<file path="config.mk">
export PLATFORM = asap7
export DESIGN_NAME = aead_seq_ctrl
export DESIGN_NICKNAME = d
export VERILOG_FILES = /design/src/rtl/aead_seq_ctrl.sv
export SDC_FILE = /design/constraint.sdc
export NUM_CORES = 2
export LEC_CHECK = 0
export BUFFER_PORTS_ARGS = -buffer_cell BUFx2_ASAP7_75t_R
export CAP_MARGIN = 15
export CORE_AREA = 1 1 58.7 58.9
export CORNER = TC
export DETAILED_ROUTE_END_ITERATION = 16
export DIE_AREA = 0 0 59.7 59.9
export GPL_TIMING_DRIVEN = 0
export PLACE_DENSITY_LB_ADDON = 0.2
export SETUP_SLACK_MARGIN = 15.0
export SLEW_MARGIN = 20
export SYNTH_ARGS = -nofsm -noshare
export SYNTH_HDL_FRONTEND = slang
export SYNTH_SLANG_ARGS = --single-unit
</file>
<file path="constraint.sdc">
# times in ps, capacitances in fF
create_clock -name clk -period 850 [get_ports clk]
set_input_delay 85 -clock clk [delete_from_list [all_inputs] [get_ports clk]]
set_output_delay 85 -clock clk [all_outputs]
set_load 0.5 [all_outputs]
</file>
<file path="src/rtl/aead_seq_ctrl.sv">
// aead_seq_ctrl -- job sequencer in front of chacha20_poly1305_core.
//
// Takes one AEAD job descriptor and drives the core through the job:
// configure, request keystream, forward the AAD and payload block streams
// with byte-keep masks, send the length block, then collect the tag.
//
// Parameters
//   LEN_W   width of aad_len / pld_len (at most 64, at least 5)
//   TO_CYC  watchdog limit, in cycles spent in WAIT_TAG
//
// Ports
//   clk, rst_n                     clock, async active-low reset
//   start, key, nonce, ctr_init,   job descriptor, latched on start in IDLE
//   aad_len, pld_len
//   in_valid, in_data, in_ready    upstream blocks: AAD first, then payload
//   abort                          synchronous job abort
//   busy, done, err, tag           status and final tag
//   c_*                            core-side control and data
//
// Optional feature (macro AEAD_TAG_CHECK_EN):
//   adds exp_tag (latched on start) and tag_ok (tag == exp_tag, valid with done).
//
// States
//   IDLE     | waiting for start
//   CFG      | c_cfg_we pulse
//   KSREQ    | c_ks_req pulse
//   AAD      | AAD blocks pass through to the core
//   PLD      | payload blocks pass through to the core
//   LEN      | length block offered until accepted
//   WAIT_TAG | collecting tag_pre_xor and tagmask, watchdog running
//   FIN      | tag valid, done pulse

module aead_seq_ctrl #(
    parameter int LEN_W  = 16,
    parameter int TO_CYC = 1024
) (
    input  logic             clk,
    input  logic             rst_n,
    input  logic             start,
    input  logic [255:0]     key,
    input  logic [95:0]      nonce,
    input  logic [31:0]      ctr_init,
    input  logic [LEN_W-1:0] aad_len,
    input  logic [LEN_W-1:0] pld_len,
`ifdef AEAD_TAG_CHECK_EN
    input  logic [127:0]     exp_tag,
    output logic             tag_ok,
`endif
    input  logic             in_valid,
    input  logic [127:0]     in_data,
    output logic             in_ready,
    input  logic             abort,
    output logic             busy,
    output logic             done,
    output logic             err,
    output logic [127:0]     tag,
    output logic [255:0]     c_key,
    output logic [95:0]      c_nonce,
    output logic [31:0]      c_ctr_init,
    output logic             c_cfg_we,
    output logic             c_ks_req,
    output logic             c_aad_valid,
    output logic [127:0]     c_aad_data,
    output logic [15:0]      c_aad_keep,
    output logic             c_pld_valid,
    output logic [127:0]     c_pld_data,
    output logic [15:0]      c_pld_keep,
    output logic             c_len_valid,
    output logic [127:0]     c_len_block,
    output logic             c_algo_sel,
    input  logic             c_aad_ready,
    input  logic             c_pld_ready,
    input  logic             c_len_ready,
    input  logic [127:0]     c_tag_pre_xor,
    input  logic             c_tag_pre_xor_valid,
    input  logic [127:0]     c_tagmask,
    input  logic             c_tagmask_valid
);

    localparam int WD_W = (TO_CYC > 1) ? $clog2(TO_CYC) : 1;

    typedef enum logic [2:0] {
        S_IDLE, S_CFG, S_KSREQ, S_AAD, S_PLD, S_LEN, S_WAIT_TAG, S_FIN
    } state_t;

    state_t            state_q, state_d;
    logic [LEN_W-1:0]  rem_q, rem_d;
    logic [WD_W-1:0]   wd_q, wd_d;
    logic [LEN_W-1:0]  aad_len_q, pld_len_q;
    logic [255:0]      key_q;
    logic [95:0]       nonce_q;
    logic [31:0]       ctr_q;
    logic              have_pre_q, have_mask_q;
    logic [127:0]      pre_q, mask_q, tag_q;
    logic              err_q;
    logic              timeout, tag_done;
    logic              last_beat;
    logic [15:0]       keep_last, data_keep;
    logic [LEN_W-1:0]  rem_sat;
    logic              got_pre, got_mask;
    logic [127:0]      tag_xor;
`ifdef AEAD_TAG_CHECK_EN
    logic [127:0]      exp_tag_q;
    logic              tag_ok_q;
`endif

    // rem_q holds the bytes still owed in the current data phase, so the
    // current beat is the last one once no more than a full block remains.
    assign last_beat = (rem_q <= LEN_W'(16));
    assign keep_last = (rem_q[3:0] == 4'd0) ? 16'hffff
                                            : ((16'h0001 << rem_q[3:0]) - 16'h0001);
    assign data_keep = last_beat ? keep_last : 16'hffff;
    assign rem_sat   = (rem_q > LEN_W'(16)) ? (rem_q - LEN_W'(16)) : '0;

    // A tag half arriving in the final cycle counts together with a
    // previously captured one, so FIN follows the last valid directly.
    assign got_pre  = have_pre_q  | c_tag_pre_xor_valid;
    assign got_mask = have_mask_q | c_tagmask_valid;
    assign tag_xor  = (have_pre_q  ? pre_q  : c_tag_pre_xor) ^
                      (have_mask_q ? mask_q : c_tagmask);

    always_comb begin
        state_d     = state_q;
        rem_d       = rem_q;
        wd_d        = wd_q;
        busy        = (state_q != S_IDLE);
        done        = 1'b0;
        in_ready    = 1'b0;
        c_cfg_we    = 1'b0;
        c_ks_req    = 1'b0;
        c_aad_valid = 1'b0;
        c_pld_valid = 1'b0;
        c_len_valid = 1'b0;
        timeout     = 1'b0;
        tag_done    = 1'b0;
        case (state_q)
            S_IDLE: begin
                if (start) state_d = S_CFG;
            end
            S_CFG: begin
                c_cfg_we = 1'b1;
                state_d  = S_KSREQ;
            end
            S_KSREQ: begin
                c_ks_req = 1'b1;
                if (aad_len_q != '0) begin
                    state_d = S_AAD;
                    rem_d   = aad_len_q;
                end else if (pld_len_q != '0) begin
                    state_d = S_PLD;
                    rem_d   = pld_len_q;
                end else begin
                    state_d = S_LEN;
                end
            end
            S_AAD: begin
                c_aad_valid = in_valid;
                in_ready    = c_aad_ready;
                if (in_valid && c_aad_ready) begin
                    rem_d = rem_sat;
                    if (last_beat) begin
                        if (pld_len_q != '0) begin
                            state_d = S_PLD;
                            rem_d   = pld_len_q;
                        end else begin
                            state_d = S_LEN;
                        end
                    end
                end
            end
            S_PLD: begin
                c_pld_valid = in_valid;
                in_ready    = c_pld_ready;
                if (in_valid && c_pld_ready) begin
                    rem_d = rem_sat;
                    if (last_beat) state_d = S_LEN;
                end
            end
            S_LEN: begin
                c_len_valid = 1'b1;
                if (c_len_ready) begin
                    state_d = S_WAIT_TAG;
                    wd_d    = WD_W'(TO_CYC - 1);
                end
            end
            S_WAIT_TAG: begin
                if (got_pre && got_mask) begin
                    state_d  = S_FIN;
                    tag_done = 1'b1;
                end else if (wd_q == '0) begin
                    state_d = S_IDLE;
                    timeout = 1'b1;
                end else begin
                    wd_d = wd_q - WD_W'(1);
                end
            end
            S_FIN: begin
                done    = 1'b1;
                state_d = S_IDLE;
            end
            default: state_d = S_IDLE;
        endcase

        if (abort && state_q != S_IDLE) begin
            state_d  = S_IDLE;
            done     = 1'b0;
            timeout  = 1'b0;
            tag_done = 1'b0;
        end
    end

    always_ff @(posedge clk or negedge rst_n) begin
        if (!rst_n) begin
            state_q     <= S_IDLE;
            rem_q       <= '0;
            wd_q        <= '0;
            aad_len_q   <= '0;
            pld_len_q   <= '0;
            key_q       <= '0;
            nonce_q     <= '0;
            ctr_q       <= '0;
            have_pre_q  <= 1'b0;
            have_mask_q <= 1'b0;
            pre_q       <= '0;
            mask_q      <= '0;
            tag_q       <= '0;
            err_q       <= 1'b0;
`ifdef AEAD_TAG_CHECK_EN
            exp_tag_q   <= '0;
            tag_ok_q    <= 1'b0;
`endif
        end else begin
            state_q <= state_d;
            rem_q   <= rem_d;
            wd_q    <= wd_d;
            err_q   <= timeout;
            if (state_q == S_IDLE && start) begin
                aad_len_q <= aad_len;
                pld_len_q <= pld_len;
                key_q     <= key;
                nonce_q   <= nonce;
                ctr_q     <= ctr_init;
`ifdef AEAD_TAG_CHECK_EN
                exp_tag_q <= exp_tag;
`endif
            end
            // Captures only persist while we stay in WAIT_TAG; anything
            // seen in other states is dropped.
            if (state_q == S_WAIT_TAG && state_d == S_WAIT_TAG) begin
                if (c_tag_pre_xor_valid) begin
                    pre_q      <= c_tag_pre_xor;
                    have_pre_q <= 1'b1;
                end
                if (c_tagmask_valid) begin
                    mask_q      <= c_tagmask;
                    have_mask_q <= 1'b1;
                end
            end else begin
                have_pre_q  <= 1'b0;
                have_mask_q <= 1'b0;
            end
            if (tag_done) begin
                tag_q <= tag_xor;
`ifdef AEAD_TAG_CHECK_EN
                tag_ok_q <= (tag_xor == exp_tag_q);
`endif
            end
        end
    end

    assign err         = err_q;
    assign tag         = tag_q;
    assign c_key       = key_q;
    assign c_nonce     = nonce_q;
    assign c_ctr_init  = ctr_q;
    assign c_aad_data  = in_data;
    assign c_pld_data  = in_data;
    assign c_aad_keep  = data_keep;
    assign c_pld_keep  = data_keep;
    assign c_algo_sel  = 1'b1;
    assign c_len_block = {{(64-LEN_W){1'b0}}, aad_len_q, {(64-LEN_W){1'b0}}, pld_len_q};
`ifdef AEAD_TAG_CHECK_EN
    assign tag_ok      = tag_ok_q;
`endif

endmodule

</file>
==> flow_summary_export.csv <==
group,metric,value,unit
synth,seq_area_frac_synth,50.20,%
route,ant_nets,0,
synth,yosysTopAreaCellShare,50.20,%
floorplan,coreArea,3332,µm²
clock_network,numCtsBuffers,54,
clock_network,cts.htree.levels,2,
synth,synthFlopType,"DFFASRHQNx1",
critical_path,start_kind,"flip-flop",
synth,syn_area,628.2,µm²
critical_path,cp.required,765,ps
cells_and_area,stdcell_count,8408,
power_and_ir_drop,p_per_area,5672,nW/µm²
clock_network,cts.clk_slew.worst_paths,16,ps
route,via_count,56350,
floorplan,dieHeight,59.90,µm
route,wl,29780,µm
floorplan,fp-row-count,214,
cells_and_area,n_antenna_cell,0,
route,wl_per_cell,3.542,µm
synth,yosys-top-cells-area,"DFFASRHQNx1 50%, AO21x1 9.7%, NOR2x1 7.2%",
timing,timing.final.crit_share,62.98,%
timing,clock_skew,14.51,ps
min_path,holdPathStages,3,
synth,synth_cell_type_count,38,
global_routing,grt_pass1_wl,39360,µm
clock_network,clock_latency,106,ps
clock_network,cts_sinks,832,
route,drc_errors,0,
synth,synth-seq-cells,832,
timing,slew_viol_final,0,
synth,async_reset_ff_share,100.0,%
floorplan,ios,1748,
synth,synth_top_area_cell,"DFFASRHQNx1",
critical_path,rr_worst_depth,8,
synth,synth_warnings,1,
place,port_buffers,1520,
timing,worstMarginPinSlew,219.5,ps
global_routing,groute.usage.overall,9.554,%
synth,synth_common_cells,"832 x DFFASRHQNx1, 698 x AO21x1, 603 x BUFx2, 573 x INVx1, 518 x NOR2x1",
clock_network,cts.repair.resized,0,
route,first_pass_iters,4,
global_routing,grt_start_max_net_pins,75,
route,first_iter_violations,966,
flow_run,max-cap-violations,0,
critical_path,worst-endpoint-arrival,450,ps
global_routing,grt_pass1_vias,49860,
critical_path,worst_setup_path_end_kind,"output port",
place,globalplace.congestion,0.6443,
cells_and_area,nets,8531,
synth,synth_cells,4523,
cells_and_area,area_growth,40.83,%
timing,layout_setup_ws,314.7,ps
critical_path,worstPathMaxFanout,6,
outcome,outcome,"complete, no violations",
timing,post-route-min-period,535.3,ps
timing,tns,0,ps
clock_network,root_buffer,"BUFx16f",
timing,fmax,1868,MHz
place,place_ws,407.3,ps
synth,yosys.cell_count.top_type,"DFFASRHQNx1",
critical_path,reg2reg_slack,453,ps
clock_network,ctsLongestPathBuffers,3,
place,place_inst,7629,
timing,setup_viol_count_final,0,
place,dp_hpwl,24780,µm
route,viasPerCell,6.702,
cells_and_area,layout-drive-gt1-share,45.72,%
power_and_ir_drop,vdd_ir_drop_max,2.187,mV
clock_network,tritoncts,"done",
synth,synth_area_per_cell,0.1389,µm²
timing,slew_headroom,31.41,%
critical_path,startpoint,"rem_q[5]",
floorplan,die_x,59.70,µm
power_and_ir_drop,p_leak,0.6819,µW
floorplan,die-area,3576,µm²
min_path,hp-class,"input port to flip-flop",
critical_path,worstSetupPathType,"flip-flop to output port",
critical_path,r2r_end,"tag[76]",
critical_path,worstSetupEndpoint,"c_pld_keep[11]",
timing,final_hold_viol_count,0,
floorplan,start_util,18.85,%
critical_path,r2r_start,"state_q[0]",
timing,rsz0062_at_grt,"false",
global_routing,overflow,0,
cells in the final DEF, fill, tap and decap left out, types with 22 or more instances in the layout:
cell / n
BUFx12f: 22
AO21x2: 240
INVx1: 573
OA21x2: 152
NAND2x1: 149
TIELOx1: 96
BUFx3: 23
AND3x1: 430
NOR2x1: 518
DFFASRHQNx1: 832
TIEHIx1: 835
AO21x1: 698
XOR2x2: 131
BUFx24: 69
BUFx2: 2810
logic make-up after synthesis:
family,Yosys count,share of synthesized area [%]
buf+inv,1243,12.69
other cells,2,0.01392
xor+xnor,131,3.344
simple gates,1169,16.46
compound gates,1146,17.29
flops,832,50.20
layout make-up:
cell class / count / area, µm²
buffer: 669 / 54.60
multi-input combinational: 2446 / 233.0
fill: 15640 / 2448
clock buffer: 80 / 28.20
timing repair buffer: 2213 / 166.2
sequential: 832 / 315.4
clock inverter: 19 / 2.712
tie: 931 / 40.72
inverter: 574 / 25.12
tap: 644 / 18.78
layer usage:
layer | wire length, µm | track usage, % | share of wire (%) | vias to the layer above
M7 | 3 | 0 | 0.010 | -
M6 | 29 | 0.08572 | 0.097 | 8
M5 | 1584 | 2.912 | 5.3 | 24
M4 | 4360 | 5.895 | 15 | 1156
M3 | 12990 | 17.76 | 44 | 4254
M2 | 10810 | 20.64 | 36 | 31380
M1 | - | - | - | 19530
registers in the layout (all words and copies together) (netlist names):
name,cells
state_q,3
aad_len_q,16
c_ctr_init,32
have_mask_q,1
tag,128
err,1
wd_q,10
pre_q,128
mask_q,128
c_nonce,96
rem_q,16
have_pre_q,1
pld_len_q,16
c_key,256
how the worst min path moves through the flow:
stage	start	end	slack [ps]
6_report	nonce[29]	c_nonce[29]	22
3_5_place_dp	wd_q[9]	wd_q[9]	56
4_1_cts	c_len_ready	wd_q[9]	0.04
5_1_grt	key[118]	c_key[118]	8
3_3_place_gp	wd_q[9]	wd_q[9]	57
2_1_floorplan	wd_q[9]	wd_q[9]	54
metrics by stage:
step	area (µm²)	utilization, %	total power (µW)	hold slack [ps]
6_report	884.7	26.55	5018	21.60
4_1_cts	884.7	26.55	5054	0.03898
3_5_place_dp	804.2	24.13	3758	56.39
5_1_grt	884.7	26.55	5197	8.086
2_1_floorplan	668.9	-	2969	54.28
3_3_place_gp	798.4	23.96	3789	57.28
where the power goes:
group / internal (µW) / total, µW / switching [µW]
clock: 751 / 1230 / 479
sequential: 1640 / 1830 / 194
combinational: 970 / 1960 / 986
what timing repair did:
action | in CTS | in global routing
endpoints found under the setup margin | 0 | 0
setup buffers | 0 | 0
endpoints found under the hold margin | 660 | 0
hold buffers | 680 | 0
worst max-delay path, stage by stage, from the launching register on:
cell and delay, ps:
DFFASRHQNx1 79, AND4x1 41, AND5x2 51, NAND2x1 32, NOR2x1 47, OAI21x1 40
BUFx2 35, BUFx2 22
(Power assumes the default switching activity.)
